File: src/rtl/taxi_axis_if.sv
// AXI4-Stream subset (tdata/tvalid/tready) carrying characters to the UART.
// Ports: tdata[DATA_W], tvalid (master->slave), tready (slave->master).
interface taxi_axis_if #(
  parameter int DATA_W = 8
);
  logic [DATA_W-1:0] tdata;
  logic              tvalid;
  logic              tready;

  modport master (
    output tdata,
    output tvalid,
    input  tready
  );

  modport slave (
    input  tdata,
    input  tvalid,
    output tready
  );
endinterface

File: src/rtl/uart_tx.sv
// UART transmitter: 5-8 data bits, optional parity, 1/1.5/2 stop, 8x baud.
// Ports: clk, rst (async active-low), s_axis_tx (slave), txd, busy,
//   data_bits, stop_bits, parity_en, parity_type, baud_clk.
// Option UART_TX_BREAK_EN adds break_req for line-break generation.
module uart_tx #(
  parameter int DATA_W = 8
) (
  input  logic       clk,
  input  logic       rst,
  taxi_axis_if.slave s_axis_tx,
  output logic       txd,
  output logic       busy,
  input  logic [1:0] data_bits,
  input  logic [1:0] stop_bits,
  input  logic       parity_en,
  input  logic       parity_type,
`ifdef UART_TX_BREAK_EN
  input  logic       break_req,
`endif
  input  logic       baud_clk
);

  typedef enum logic [2:0] {
    IDLE,
    START,
    DATA,
    PARITY,
`ifdef UART_TX_BREAK_EN
    BREAK,
    BRK_END,
`endif
    STOP
  } state_t;

  state_t      r_state;
  state_t      w_state_n;
  logic        r_rdy;
  logic [3:0]  r_cnt;
  logic [3:0]  w_cnt_n;
  logic [3:0]  w_cnt_adv;
  logic [2:0]  r_bit;
  logic [2:0]  w_bit_n;
  logic [7:0]  r_data;
  logic [1:0]  r_dbits;
  logic [1:0]  r_sbits;
  logic        r_pen;
  logic        r_ptype;
  logic        r_txd;
  logic        w_txd_n;
  logic        w_accept;
  logic        w_tick_end;
  logic        w_par;
  logic [3:0]  w_lim;
  logic [2:0]  w_last;
  logic [7:0]  w_mask;
  logic [DATA_W-1:0] w_tdata;

  assign w_tdata = s_axis_tx.tdata;

  // r_rdy keeps tready low through reset and until the first edge after.
`ifdef UART_TX_BREAK_EN
  assign s_axis_tx.tready = r_rdy && (r_state == IDLE) && !break_req;
`else
  assign s_axis_tx.tready = r_rdy && (r_state == IDLE);
`endif

  assign w_accept = s_axis_tx.tvalid && s_axis_tx.tready;
  assign w_last   = 3'd7 - {1'b0, r_dbits};

  always_comb begin
    w_mask = 8'hFF;
    unique case (r_dbits)
      2'b00: w_mask = 8'hFF;
      2'b01: w_mask = 8'h7F;
      2'b10: w_mask = 8'h3F;
      2'b11: w_mask = 8'h1F;
      default: w_mask = 8'hFF;
    endcase
  end

  // Parity covers only the bits that go on the wire.
  assign w_par = r_ptype ^ (^(r_data & w_mask));

  // Terminal tick count: 8 pulses per bit, stop stretched to 12 or 16.
  always_comb begin
    w_lim = 4'd7;
    if (r_state == STOP) begin
      unique case (1'b1)
        (r_sbits == 2'b01): w_lim = 4'd11;
        (r_sbits == 2'b10): w_lim = 4'd15;
        default:            w_lim = 4'd7;
      endcase
    end
  end

  assign w_tick_end = baud_clk && (r_cnt == w_lim);

  always_comb begin
    if (!baud_clk)
      w_cnt_adv = r_cnt;
    else if (w_tick_end)
      w_cnt_adv = 4'd0;
    else
      w_cnt_adv = r_cnt + 4'd1;
  end

  always_comb begin
    w_state_n = r_state;
    w_cnt_n   = w_cnt_adv;
    w_bit_n   = r_bit;
    unique case (r_state)
      IDLE: begin
        w_cnt_n = 4'd0;
        w_bit_n = 3'd0;
        if (w_accept)
          w_state_n = START;
`ifdef UART_TX_BREAK_EN
        else if (break_req)
          w_state_n = BREAK;
`endif
      end
      START: begin
        if (w_tick_end)
          w_state_n = DATA;
      end
      DATA: begin
        if (w_tick_end) begin
          if (r_bit == w_last)
            w_state_n = r_pen ? PARITY : STOP;
          else
            w_bit_n = r_bit + 3'd1;
        end
      end
      PARITY: begin
        if (w_tick_end)
          w_state_n = STOP;
      end
      STOP: begin
        if (w_tick_end)
          w_state_n = IDLE;
      end
`ifdef UART_TX_BREAK_EN
      BREAK: begin
        w_cnt_n = 4'd0;
        if (!break_req)
          w_state_n = BRK_END;
      end
      BRK_END: begin
        if (w_tick_end)
          w_state_n = IDLE;
      end
`endif
      default: begin
        w_state_n = IDLE;
        w_cnt_n   = 4'd0;
      end
    endcase
  end

  // txd is loaded with the level of the state being entered.
  always_comb begin
    w_txd_n = 1'b1;
    unique case (w_state_n)
      START:   w_txd_n = 1'b0;
      DATA:    w_txd_n = r_data[w_bit_n];
      PARITY:  w_txd_n = w_par;
`ifdef UART_TX_BREAK_EN
      BREAK:   w_txd_n = 1'b0;
`endif
      default: w_txd_n = 1'b1;
    endcase
  end

  always_ff @(posedge clk or negedge rst) begin
    if (!rst) begin
      r_state <= IDLE;
      r_rdy   <= 1'b0;
      r_cnt   <= 4'd0;
      r_bit   <= 3'd0;
      r_data  <= 8'd0;
      r_dbits <= 2'd0;
      r_sbits <= 2'd0;
      r_pen   <= 1'b0;
      r_ptype <= 1'b0;
      r_txd   <= 1'b1;
    end else begin
      r_state <= w_state_n;
      r_rdy   <= 1'b1;
      r_cnt   <= w_cnt_n;
      r_bit   <= w_bit_n;
      r_txd   <= w_txd_n;
      if (w_accept) begin
        r_data  <= w_tdata[7:0];
        r_dbits <= data_bits;
        r_sbits <= stop_bits;
        r_pen   <= parity_en;
        r_ptype <= parity_type;
      end
    end
  end

  assign txd  = r_txd;
  assign busy = (r_state != IDLE);

endmodule

File: src/flat_wrapper.sv
// flat-port wrapper written by rule: the top's interface ports become plain ports
module uart_tx_flat 
#(
  parameter int DATA_W = 8
)
  (clk, rst, txd, busy, data_bits, stop_bits, parity_en, parity_type, baud_clk, s_axis_tx_tdata, s_axis_tx_tvalid, s_axis_tx_tready);
  taxi_axis_if #(.DATA_W(DATA_W)) s_axis_tx_i ();
  input  logic clk;
  input  logic rst;
  output logic txd;
  output logic busy;
  input  logic [1:0] data_bits;
  input  logic [1:0] stop_bits;
  input  logic parity_en;
  input  logic parity_type;
  input  logic baud_clk;
  input wire logic [$bits(s_axis_tx_i.tdata)-1:0] s_axis_tx_tdata;
  input wire logic [$bits(s_axis_tx_i.tvalid)-1:0] s_axis_tx_tvalid;
  output wire logic [$bits(s_axis_tx_i.tready)-1:0] s_axis_tx_tready;
  assign s_axis_tx_i.tdata = s_axis_tx_tdata;
  assign s_axis_tx_i.tvalid = s_axis_tx_tvalid;
  assign s_axis_tx_tready = s_axis_tx_i.tready;
  uart_tx #(.DATA_W(DATA_W)) u_core (.clk(clk), .rst(rst), .s_axis_tx(s_axis_tx_i), .txd(txd), .busy(busy), .data_bits(data_bits), .stop_bits(stop_bits), .parity_en(parity_en), .parity_type(parity_type), .baud_clk(baud_clk));
endmodule
File: config.mk
export PLATFORM = ihp-sg13g2
export DESIGN_NAME = uart_tx_flat
export DESIGN_NICKNAME = d
export VERILOG_FILES = /design/src/rtl/taxi_axis_if.sv /design/src/rtl/uart_tx.sv /design/src/flat_wrapper.sv
export SDC_FILE = /design/constraint.sdc
export NUM_CORES = 1
export LEC_CHECK = 0
export BUFFER_PORTS_ARGS = -buffer_cell sg13g2_buf_4
export CAP_MARGIN = 20
export CORE_ASPECT_RATIO = 0.9
export CORE_MARGIN = 20
export CORE_UTILIZATION = 45
export DETAILED_ROUTE_END_ITERATION = 10
export GPL_ROUTABILITY_DRIVEN = 1
export PLACE_DENSITY = 0.68
export SLEW_MARGIN = 20
export SYNTH_ARGS = -nofsm -noshare
export SYNTH_HDL_FRONTEND = slang
export SYNTH_SLANG_ARGS = --single-unit
File: constraint.sdc
create_clock -name clk -period 3.5 [get_ports clk]
set_input_delay 0.175 -clock clk [delete_from_list [all_inputs] [get_ports clk]]
set_output_delay 0.175 -clock clk [all_outputs]
set_load 0.01 [all_outputs]
* Word-level counts from Yosys, hierarchy flattened
Index checks and enable logic that the tools add are counted.
** Cells by class
- $add $sub $neg :: 3
- Reductions and logical operators :: 8
- Bitwise operators :: 2
- Mux-type cells :: 20
- Order comparisons :: 1
- Equality and inequality tests :: 15
** Operators with widths (count)
- 8-bit one-hot mux with 4 select lines :: 1
- 3-bit two-way mux :: 9
- 4-bit two-way mux :: 4
- 3-bit one-hot mux with 5 select lines :: 1
- 3-bit by 2-bit == test with 1-bit output (second input constant) :: 4
- 8-bit AND :: 1
- 4-bit one-hot mux with 2 select lines :: 1
- 8-bit parity :: 1
- 2-bit == test (second input constant) :: 3
- 3-bit by 1-bit == test with 1-bit output (second input constant) :: 2
- 3-bit one-hot mux with 2 select lines :: 1
- 4-bit by 1-bit adder with 4-bit output (second input constant) :: 1
- 2-bit by 1-bit == test with 1-bit output (second input constant) :: 2
- 4-bit == test :: 1
- 3-bit by 4-bit < comparator with 1-bit output (second input constant) :: 1
- 4-bit OR reduction :: 1
- 3-bit by 1-bit adder with 3-bit output (second input constant) :: 1
- 1-bit binary-select mux with 3-bit select :: 1
- 3-bit == test :: 1
- 3-bit == test (second input constant) :: 1
- 1-bit logical AND :: 3
- 3-bit zero test :: 1
- 1-bit one-hot mux with 3 select lines :: 1
- 3-bit nonzero test :: 1
- other kinds (5) :: 5
** Storage, ports and cells
- Input port bits :: 18
- Output and inout bits :: 3
- Register bits :: 26
- Word-level logic and storage cells :: 59

* Longest topological paths before layout
Gate-level depths: netlist of the first run.
- Word-level depth :: 10
- Mapped depth :: 10
- Depth with buffers taken out :: 9

* Worst setup path after synthesis of the first run
OpenSTA, ideal clock, no wires.
- Kind :: reg2reg
- Start point :: register u_core.r_state[1]
- End point :: register u_core.r_txd (netlist: u_core.txd)
- Stages on the path, launching flop included :: 10
- Buffers on the path :: 1
- Arrival :: 1.379 ns
- Path slack :: 1.994 ns
- Setup time :: 0.127 ns
- Cell sequence :: dfrbpq_1 or2_2 nor4_1 or4_1 buf_8 a21o_1 and3_1 mux4_1 mux2_1 o21ai_1
** On the way
- Longest elaborated chain between the ends :: 9
- Elaborated cells between the ends (all ways) :: 25
- Classes of those cells :: eq/ne: 8; mux: 13; reduce/logical: 4
** Ends and longest elaborated chain
- from (decl) :: RTL line uart_tx.sv:35 : state_t r_state;
- from (signal assigned) :: RTL line uart_tx.sv:187 : r_state <= w_state_n;
- 3-bit == test :: RTL line uart_tx.sv:87, uart_tx.sv:111
- 4-bit two-way mux :: RTL line uart_tx.sv:87 : if (r_state == STOP) begin
- 4-bit == test :: RTL line uart_tx.sv:96 : assign w_tick_end = baud_clk && (r_cnt == w_lim);
- 1-bit logical AND :: RTL line uart_tx.sv:96
- 3-bit two-way mux :: RTL line uart_tx.sv:127 : if (w_tick_end) begin
- 3-bit one-hot mux with 2 select lines :: RTL line uart_tx.sv:111 : unique case (r_state)
- 1-bit binary-select mux with 3-bit select :: RTL line uart_tx.sv:165 : DATA: w_txd_n = r_data[w_bit_n];
- 1-bit two-way mux (implied by the code) :: RTL line uart_tx.sv:165
- 1-bit one-hot mux with 3 select lines (*) :: RTL line uart_tx.sv:163 : unique case (w_state_n)
- to (signal assigned) :: RTL line uart_tx.sv:191 : r_txd <= w_txd_n;
- to (decl) :: RTL line uart_tx.sv:48 : logic r_txd;
Mark *: on every way between the ends. The rest lies on a longest branch, timed or not. The select of a mux whose other input is x is not followed.
A chain may end at the register's enable or synchronous reset.

* Final worst setup path of the first run
Ends and elaborated chain as after synthesis.

==> flow_summary_export.csv, run 1 <==
group,metric,value,unit
clock_tree,clock_latency,0.20,ns
sta,maxClockFrequency,561.9,MHz
critical_path,critical_path.startpoint_type,"register",
power_and_ir_drop,p_total,1.132,mW
run_status,status,"completed",
finish,utilization,0.5430,
global_route,globalRouteOverflowTotal,0,
power_and_ir_drop,ir_worst_vdd,3.297,mV
route,vias,1037,
route,drtIter0Drc,80,
sta,max-slew-margin-rel,0.8745,
die,dieHeight,111.1,µm
critical_path,worstSetupPathType,"reg -> reg",
run,max_cap_viols,0,
placed_design,finalWeightedCongestion,0.5254,
global_route,vias_in_the_first_global_route,1116,
route,avgViaCountPerCell,6.362,
finish,layout.cells.most_common,"sg13g2_dfrbpq_1",
power_and_ir_drop,sequentialPowerShare,0.570,
power_and_ir_drop,clock_power_share,0.105,
die,die_w,119.0,µm
clock_tree,cts_num_sinks,26,
critical_path,critical-path-top-delay-family,"simple AND/OR/NAND/NOR gates",
finish,finalNonFillerCells,163,
sta,timing_worst_slew_pin_value,0.3146,ns
global_route,track_usage,0.04686,
clock_tree,clkSlewWorstSetupHoldPaths,0.05,ns
sta,final_min_period_over_clock_period,0.5085,
route,routed_wl,4079,µm
clock_tree,deepest_clock_path_buffer_count,2,
global_route,grt_start_max_net_pins,9,
power_and_ir_drop,power_switching,0.3001,mW
synthesis,post_synth_main_area_contributors,"sg13g2_dfrbpq_1 50%, sg13g2_mux2_1 12%, sg13g2_xnor2_1 5.7%, sg13g2_mux4_1 3.0%, sg13g2_nand2_1 2.9%",
synthesis,synth_seq_area_share,0.5036,
sta,layout_min_cycle_time,1.780,ns
sta,fanout_violations,0,
clock_tree,tritoncts_clock_tree,"built",
placed_design,total_placed_cells_including_tap_cells,156,
clock_tree,cts_root_buf,"sg13g2_buf_4",
sta,grt_setup_unrepaired,"no",
critical_path,timing.critical_path.cells,"or2_2 -> nor4_1 -> or4_1 -> buf_1 -> a21o_1 -> and3_1 -> mux4_1 -> mux2_1 -> o21ai_1",
synthesis,syn_nets,151,
clock_tree,postCtsHoldBufs,0,
global_route,initial_antenna_violation_count,0,
synthesis,yosys_most_used_dff,"sg13g2_dfrbpq_1",
synthesis,yosysWarningCount,1,
power_and_ir_drop,cellInternalPower,0.8315,mW
critical_path,crit_buf_inv,1,
placed_design,postPlaceCellArea,2825,µm²
finish,num-nets-final,181,
synthesis,post_synthesis_register_bit_count,26,
critical_path,wp_data_arrival,1.84,ns
power_and_ir_drop,power.density_cell_area,389.1,nW/µm²
sta,worst_slack,1.720,ns
finish,proportion_of_layout_cells_with_a_drive_suffix_above_1,0.1840,
sta,final.hold.worst_slack,0.1682,ns
die,fp-row-count,18,
clock_tree,cts.htree.levels,2,
global_route,grt_first_pass_wirelength,6854,µm
route,drt_pass1_iterations,4,
placed_design,portBuffers,20,
die,placeableCoreArea,5356,µm²
sta,timing_max_transition_violations_final,0,
synthesis,biggest_area_consumer_among_synthesized_cells,"sg13g2_dfrbpq_1",
die,floorplan.io_pins,21,
worst_hold_path,min-delay-path-class,"in -> reg",
sta,hold_viol_final,0,
placed_design,placement.setup.worst_slack,1.773,ns
power_and_ir_drop,switching_share,0.2652,
synthesis,syn-instance-count,133,
power_and_ir_drop,comb_power_share,0.325,
die,start_util,0.4722,
route,post_drt_wl_per_cell,25.02,µm
route,drc_errors,0,
synthesis,synth_area,2529,µm²
finish,layout.cells.most_common_list,"26 x sg13g2_dfrbpq_1, 25 x sg13g2_buf_4, 17 x sg13g2_mux2_1",
synthesis,synth_cell_types,30,
critical_path,critPathCaptureType,"register",
critical_path,critical-path-slowest-cell,"sg13g2_dfrbpq_1",
route,route.antenna.remaining_nets,0,
finish,area.growth.synth_to_final,14.99,%
die,taps,0,
synthesis,synth_top_cell_area_share,0.5036,
critical_path,peak_fanout_along_the_critical_path,8,
clock_tree,postCtsSetupBuffers,0,
clock_tree,cts_made_buffers,5,
finish,num_antenna_cells,0,
sta,setup-violations-final,0,
sta,setup_total_negative_slack,0,ns
power_and_ir_drop,total_leakage_power,167.0,nW
placed_design,detailedPlacementHpwl,3231,µm
die,die_area,13230,µm²
synthesis,syn_area_per_cell,19.02,µm²
critical_path,critPathMaxStageDelay,0.25,ns
sta,timing.clock.skew,0.006473,ns
critical_path,worstPathRequired,3.56,ns
finish,design_area,2908,µm²
clock_tree,post_cts_resize_count,0,
## state kept, by name, summed over array words and instances, names as in the netlist
| signal | flops |
|---|---|
| u_core.r_data | 8 |
| u_core.r_state | 3 |
| u_core.r_cnt | 4 |
| u_core.r_bit | 3 |
| u_core.r_sbits | 2 |
| u_core.r_dbits | 2 |
| u_core.r_pen | 1 |
| u_core.r_rdy | 1 |
| u_core.r_ptype | 1 |
| u_core.txd | 1 |
## synthesized netlist by cell type, drive strengths merged, types with 3 or more instances
cell / count
xor2: 3
dfrbpq: 26
nand2: 10
nand3: 3
xnor2: 10
o21ai: 5
a21oi: 7
inv: 10
mux2: 17
a21o: 3
nand2b: 5
nor2: 10
nor3: 4
nor4: 3
## cells by family (layout without fill, tap and decap cells)
family          Yosys count  after routing  synth area share
flops                    26             26            0.5036
xor+xnor                 13             13           0.07461
buf+inv                  12             42           0.03372
mux                      19             19            0.1521
simple gates             46             46            0.1707
other cells               1              1          0.002869
compound gates           16             16           0.06240
## power by group through the flow
stage	sequential (mW)	combinational, mW	clock, mW
5_1_grt	0.658	0.407	0.132
6_report	0.645	0.368	0.119
3_3_place_gp	0.649	0.357	0
2_1_floorplan	0.627	0.300	0
3_5_place_dp	0.652	0.366	0
4_1_cts	0.647	0.369	0.122
## routing by layer
metal	routed length, µm	up-vias	share of wire	track usage
Metal4	171	0	0.042	0
Metal1	-	535	-	-
Metal5	0	-	0	0
Metal3	1900	33	0.47	0.07707
Metal2	2007	469	0.49	0.1152
## layout make-up
| class | count | area [µm²] |
|---|---|---|
| fillers | 299 | 2448 |
| flip-flops and latches | 26 | 1274 |
| multi-input cells | 94 | 1163 |
| repair buffers | 25 | 326.6 |
| clock buffers | 5 | 72.58 |
| inverters | 10 | 54.43 |
| clock inverters | 2 | 10.89 |
| tie cells | 1 | 7.258 |
## path summary, 6_finish.rpt
kind,cells after the start,startpoint,slack (ns),to
max,9,u_core.r_state[1],1.72,u_core.txd
min,2,s_axis_tx_tdata[1],0.17,u_core.r_data[1]
max reg2reg,9,u_core.r_state[1],1.72,u_core.txd
min reg2reg,1,u_core.r_ptype,0.33,u_core.r_ptype
max in group asynchronous,3,rst,2.81,u_core.r_sbits[0]
min in group asynchronous,1,rst,0.18,u_core.r_data[2]
Note: power is estimated with default switching activity, not from simulation.
==> run 2: changes to the inputs <==
Settings changed: PLACE_DENSITY 0.68 to 0.71.
Clock period 3.5 ns to 1.6 ns, I/O delays scaled along.
==> run 2 against run 1 <==
Effect of this change: first-iteration DRC count up 18%; sequential power up 120%; clock power up 110%; critical path depth down 1; routed wire length down 1.3%; worst setup slack worse by 1.6 ns.
==> flow_summary_export.csv, run 2 (same netlist as run 1, synthesis figures left out) <==
group,metric,value,unit
clock_tree,cts_made_buffers,5,
die,die_w,119.0,µm
critical_path,critical_path.startpoint_type,"register",
route,vias,1015,
critical_path,worstPathRequired,1.67,ns
finish,num_antenna_cells,0,
finish,design_area,3034,µm²
finish,num-nets-final,192,
global_route,initial_antenna_violation_count,0,
die,fp-row-count,18,
run,max_cap_viols,0,
die,taps,0,
global_route,grt_use_metal4,0,
critical_path,peak_fanout_along_the_critical_path,6,
placed_design,total_placed_cells_including_tap_cells,162,
clock_tree,clkSlewWorstSetupHoldPaths,0.05,ns
sta,timing.clock.skew,0.003477,ns
die,floorplan.io_pins,21,
critical_path,rrSetupSlack,0.07,ns
finish,ff_latch_area,1281,µm²
sta,fanout_violations,0,
global_route,grt_start_max_net_pins,9,
finish,layout.cells.most_common_list,"25 x sg13g2_buf_4, 22 x sg13g2_dfrbpq_1, 17 x sg13g2_mux2_1",
sta,timing_max_transition_violations_final,0,
critical_path,reg2reg_depth,8,
clock_tree,clock_latency,0.19,ns
die,start_util,0.4722,
global_route,grt_first_pass_wirelength,6696,µm
sta,max-slew-margin-rel,0.9104,
placed_design,placement.setup.worst_slack,0.05490,ns
critical_path,crit_path_start,"u_core.r_state[0]",
sta,setup-violations-final,0,
finish,layout.cells.most_common,"sg13g2_buf_4",
clock_tree,deepest_clock_path_buffer_count,2,
critical_path,reg2reg_from,"u_core.r_state[0]",
route,route.antenna.remaining_nets,0,
route,drtIter0Drc,94,
finish,largest_registers,"u_core.r_data x8, u_core.r_cnt x4",
critical_path,worst_r2r_endpoint,"u_core.txd",
die,dieHeight,111.1,µm
power_and_ir_drop,p_total,2.513,mW
route,post_drt_wl_per_cell,23.15,µm
clock_tree,tritoncts_clock_tree,"built",
placed_design,postPlaceCellArea,2872,µm²
sta,final_min_period_over_clock_period,0.9534,
global_route,globalRouteOverflowTotal,0,
sta,maxClockFrequency,655.6,MHz
critical_path,worstSetupPathType,"reg -> reg",
global_route,track_usage,0.04530,
finish,register_with_the_highest_flop_count,"u_core.r_data",
global_route,grt.busiest_layer,"Metal2",
route,drc_errors,0,
critical_path,critPathCaptureType,"register",
run_status,status,"completed",
sta,timing_worst_slew_pin_value,0.2248,ns
critical_path,wp_data_arrival,1.59,ns
die,die_area,13230,µm²
route,routed_wl,4028,µm
power_and_ir_drop,ir_worst_vdd,5.921,mV
route,drt_pass1_iterations,4,
die,placeableCoreArea,5356,µm²
finish,proportion_of_layout_cells_with_a_drive_suffix_above_1,0.2471,
finish,largest_register_ff_count,8,
power_and_ir_drop,power.density_cell_area,828.3,nW/µm²
sta,layout_min_cycle_time,1.525,ns
finish,fillerInstances,282,
sta,hold_viol_final,0,
global_route,grt.metal3_usage,0.07625,
global_route,grt.metal2_usage,0.1090,
clock_tree,cts_num_sinks,26,
placed_design,finalWeightedCongestion,0.4917,
clock_tree,cts_root_buf,"sg13g2_buf_4",
finish,area.growth.synth_to_final,19.94,%
placed_design,portBuffers,20,
finish,multi_input_area,1194,µm²
sta,worst_slack,0.07457,ns
route,avgViaCountPerCell,5.833,
clock_tree,cts.htree.levels,2,
global_route,vias_in_the_first_global_route,1124,
sta,setup_total_negative_slack,0,ns
critical_path,endpoint,"u_core.txd",
power_and_ir_drop,total_leakage_power,164.9,nW
finish,finalNonFillerCells,174,
worst_hold_path,min-delay-path-class,"in -> reg",
placed_design,detailedPlacementHpwl,3205,µm
-- run 2: cell count changes in the layout (fill, tap and decap cells not counted), sizes merged --
cell,previous run,this run
buf,30,41
-- run 2: worst max-delay path: stages (launching register included) --
cell and delay, ns:
sg13g2_dfrbpq_2 0.20, sg13g2_or2_2 0.16, sg13g2_nor4_2 0.14, sg13g2_or4_1 0.18, sg13g2_a21o_1 0.13, sg13g2_and3_2 0.15
sg13g2_mux4_1 0.23, sg13g2_mux2_1 0.12, sg13g2_o21ai_1 0.08
-- run 2: what timing repair did --
action / 4_1_cts / 5_1_grt
endpoints found under the setup margin: 0 / 1
setup buffers: 0 / 5
gates resized for setup: 0 / 11
hold buffers: 0 / 0
-- run 2: through the flow --
stage               hold WS (ns)  utilization
CTS                      0.06816       0.5518
finish                   0.07501       0.5664
global route             0.06004       0.5664
floorplan                 0.1770            -
global placement          0.2742       0.5362
detailed placement        0.2736       0.5362
-- run 2: layout make-up --
cell class / count / share of cell area
Clock inverter: 2 / 0.003589
Inverter: 10 / 0.01794
Multi-Input combinational cell: 94 / 0.3935
Timing Repair Buffer: 36 / 0.1364
Clock buffer: 5 / 0.02392
Sequential cell: 26 / 0.4222
Tie cell: 1 / 0.002392
-- run 2: how the worst min path moves through the flow --
stage,start,to,cells past startpoint
final,stop_bits[1],u_core.r_sbits[1],2
after global routing,s_axis_tx_tdata[6],u_core.r_data[6],2
after CTS,s_axis_tx_tdata[2],u_core.r_data[2],2
after detailed placement,baud_clk,u_core.r_cnt[0],3
after global placement,s_axis_tx_tdata[5],u_core.r_data[5],2
after floorplan,rst,u_core.r_bit[0],0
-- run 2: report_power, final --
| part | internal, mW | switching, mW |
|---|---|---|
| Combinational | 0.487 | 0.365 |
| Clock | 0.119 | 0.134 |
| Sequential | 1.25 | 0.153 |
| Total | 1.86 | 0.652 |
-- run 2: layer usage --
metal   vias up  wire, µm
Metal2      445      2167
Metal4        0        53
Metal5        -         0
Metal3       11      1807
Metal1      559         -
==> run 3: changes to the inputs <==
Settings changed: ABC_AREA set to 1, CTS_BUF_LIST set to sg13g2_buf_8, PLACE_DENSITY 0.71 to 0.7.
==> run 3 against run 2 <==
Effect of this change: power barely moved; clock power rose by 53%; clock skew fell by 0.0011 ns; highest routed layer unchanged.
==> flow_summary_export.csv, run 3 <==
group,metric,value,unit
synthesis,synth_seq_area_share,0.4858,
route,drt_pass1_iterations,4,
worst_hold_path,holdCritStartpoint,"s_axis_tx_tdata[5]",
synthesis,post_synth_main_area_contributors,"sg13g2_dfrbpq_1 49%, sg13g2_inv_1 5.8%, sg13g2_nand2_1 5.8%, sg13g2_nand3_1 5.5%, sg13g2_nor2_1 5.5%",
sta,final.hold.worst_slack,0.1146,ns
placed_design,finalWeightedCongestion,0.5130,
route,vias,1215,
critical_path,critical_path.startpoint_type,"register",
sta,final_min_period_over_clock_period,0.9064,
route,metal3_routed_length,1920,µm
finish,largest_register_ff_count,8,
power_and_ir_drop,ir_worst_vdd,5.808,mV
die,placeableCoreArea,5454,µm²
synthesis,biggest_area_consumer_among_synthesized_cells,"sg13g2_dfrbpq_1",
synthesis,synth_xor_area_frac,0.06644,
sta,setup-violations-final,0,
worst_hold_path,whs_path_depth,3,
clock_tree,deepest_clock_path_buffer_count,2,
critical_path,reg2reg_from,"u_core.r_sbits[0]",
die,fp-row-count,18,
placed_design,portBuffers,20,
global_route,grt_start_max_net_pins,9,
finish,area.growth.synth_to_final,19.79,%
sta,max-slew-margin-rel,0.9151,
global_route,grt_first_pass_wirelength,7380,µm
die,taps,0,
synthesis,synth_top_cell_area_share,0.4858,
finish,register_with_the_highest_flop_count,"u_core.r_data",
route,avgViaCountPerCell,5.651,
synthesis,combinational_family_with_the_most_area_after_synthesis,"simple AND/OR/NAND/NOR gates",
route,metal4WireLength,70,µm
critical_path,worst_r2r_endpoint,"u_core.txd",
die,floorplan.io_pins,21,
critical_path,rrSetupSlack,0.15,ns
critical_path,critPathCaptureType,"register",
die,die_w,120.5,µm
route,drc_errors,0,
critical_path,worstPathRequired,1.63,ns
critical_path,reg2reg_depth,15,
clock_tree,postCtsHoldBufs,0,
sta,layout_min_cycle_time,1.450,ns
synthesis,yosys-mux-area-fraction,0.04152,
sta,hold_viol_final,0,
worst_hold_path,min-delay-path-class,"in -> reg",
finish,proportion_of_layout_cells_with_a_drive_suffix_above_1,0.2000,
sta,timing_max_transition_violations_final,0,
power_and_ir_drop,total_leakage_power,161.1,nW
synthesis,post_synthesis_register_bit_count,26,
clock_tree,cts_made_buffers,5,
sta,grt_setup_unrepaired,"no",
synthesis,fraction_of_the_mapped_netlist_area_in_compound_gates,0.07956,
die,dieHeight,112.4,µm
clock_tree,cts.htree.levels,2,
finish,layout.cells.most_common,"sg13g2_inv_1",
sta,fanout_violations,0,
route,drt-metal2-wl,2330,µm
synthesis,synthMostInstantiatedCell,"sg13g2_inv_1",
finish,fillerInstances,308,
global_route,initial_antenna_violation_count,0,
die,start_util,0.4807,
global_route,globalRouteOverflowTotal,0,
critical_path,peak_fanout_along_the_critical_path,6,
die,die_area,13540,µm²
sta,timing_worst_slew_pin_value,0.2129,ns
finish,num-nets-final,233,
route,drtIter0Drc,33,
finish,num_antenna_cells,0,
synthesis,yosysWarningCount,1,
critical_path,wp_data_arrival,1.48,ns
placed_design,detailedPlacementHpwl,3505,µm
global_route,vias_in_the_first_global_route,1277,
synthesis,syn-instance-count,178,
synthesis,synth_cell_types,22,
route,route.antenna.remaining_nets,0,
synthesis,synth.top_cells.by_count,"28 x sg13g2_inv_1, 26 x sg13g2_dfrbpq_1, 21 x sg13g2_nand2_1, 20 x sg13g2_nor2_1, 16 x sg13g2_nand3_1",
clock_tree,tritoncts_clock_tree,"built",
route,post_drt_wl_per_cell,20.10,µm
global_route,track_usage,0.04827,
run,max_cap_viols,0,
synthesis,yosys_most_used_dff,"sg13g2_dfrbpq_1",
route,routed_wl,4322,µm
finish,layout.cells.most_common_list,"30 x sg13g2_inv_1, 23 x sg13g2_dfrbpq_1, 20 x sg13g2_nor2_1, 20 x sg13g2_nand2_1, 20 x sg13g2_buf_4",
clock_tree,cts_num_sinks,26,
synthesis,synthSimpleGateAreaFrac,0.2602,
critical_path,worstSetupPathType,"reg -> reg",
worst_hold_path,hold_path_end,"u_core.r_data[5]",
clock_tree,clock_latency,0.14,ns
clock_tree,cts_root_buf,"sg13g2_buf_8",
sta,setup_total_negative_slack,0,ns
synthesis,syn_area_per_cell,14.73,µm²
finish,largest_registers,"u_core.r_data x8, u_core.r_cnt x4",
synthesis,syn_nets,196,
sta,timing.clock.skew,0.002399,ns
run_status,status,"completed",
synthesis,synth_area,2622,µm²
sta,maxClockFrequency,689.6,MHz
clock_tree,clkSlewWorstSetupHoldPaths,0.03,ns
power_and_ir_drop,power.density_cell_area,799.9,nW/µm²
## run 3: cell types whose count changed in the layout (fill, tap and decap cells not counted), sizes merged, moves of 5 or more
cell   before  now
inv        12   30
nand2      10   25
nand3       3   16
nor2       10   23
mux2       17    6
a21oi       7   16
xnor2      10    5
## run 3: layer usage
layer,vias to the layer above,global-route usage,share of wire
Metal3,19,0.07694,0.44
Metal5,-,0,0
Metal4,0,0,0.016
Metal2,534,0.1216,0.54
Metal1,662,-,-
## run 3: through the flow
stage	utilization	area (µm²)	worst slack (ns)	cells	total power, mW
finish	0.5758	3141	0.1498	215	2.512
global route	0.5758	3141	0.009020	215	2.672
CTS	0.5655	3084	0.01638	211	2.501
detailed placement	0.5419	2956	0.02755	204	2.113
global placement	0.5419	2956	0.08153	204	2.096
floorplan	-	2622	0.2525	178	1.899
## run 3: logic make-up after synthesis
logic type | after synthesis
other | 1
XOR/XNOR | 12
multiplexers | 6
flip-flops | 26
AND/OR/NAND/NOR | 81
AO/OA/AOI/OAI | 22
buffers and inverters | 30
## run 3: power by group
| part | internal, mW | total [mW] | switching [mW] |
|---|---|---|---|
| Sequential | 1.21 | 1.33 | 0.113 |
| Combinational | 0.398 | 0.800 | 0.401 |
| Clock | 0.234 | 0.387 | 0.152 |
| Total | 1.85 | 2.51 | 0.667 |
## run 3: worst max path at each step
stage                                 start          to  slack [ns]  depth (start not counted)
final                     u_core.r_sbits[0]  u_core.txd        0.15                         15
after global routing      u_core.r_sbits[0]  u_core.txd       0.009                         15
after CTS                 u_core.r_state[0]  u_core.txd        0.02                         14
after detailed placement  u_core.r_state[0]  u_core.txd        0.03                         12
after global placement    u_core.r_state[0]  u_core.txd        0.08                         14
after floorplan           u_core.r_state[0]  u_core.txd        0.25                         14
## run 3: layout make-up
| type | count | area (µm²) | area share |
|---|---|---|---|
| repair buffers | 32 | 381.0 | 0.1213 |
| clock buffers | 5 | 117.9 | 0.03755 |
| flip-flops and latches | 26 | 1279 | 0.4073 |
| inverters | 28 | 152.4 | 0.04853 |
| tie cells | 1 | 7.258 | 0.002311 |
| clock inverters | 2 | 10.89 | 0.003466 |
| multi-input cells | 121 | 1192 | 0.3795 |
## run 3: worst max-delay path, stage by stage, from the launching register on
cell and delay [ns]:
sg13g2_dfrbpq_1 0.20, sg13g2_inv_1 0.06, sg13g2_nor2_2 0.07, sg13g2_nand3_1 0.11, sg13g2_a21oi_2 0.10, sg13g2_nand3_1 0.11
sg13g2_buf_2 0.11, sg13g2_nor3_2 0.10, sg13g2_nor2b_2 0.09, sg13g2_nand2_2 0.06, sg13g2_nand2b_1 0.06, sg13g2_nand3_1 0.05
sg13g2_nand2_1 0.07, sg13g2_nand2b_2 0.03, sg13g2_nand3_1 0.07, sg13g2_nand2_1 0.04
## run 3: what timing repair did
item,CTS,global route
setup buffers,0,4
gates resized for setup,0,7
setup endpoints to repair,0,1
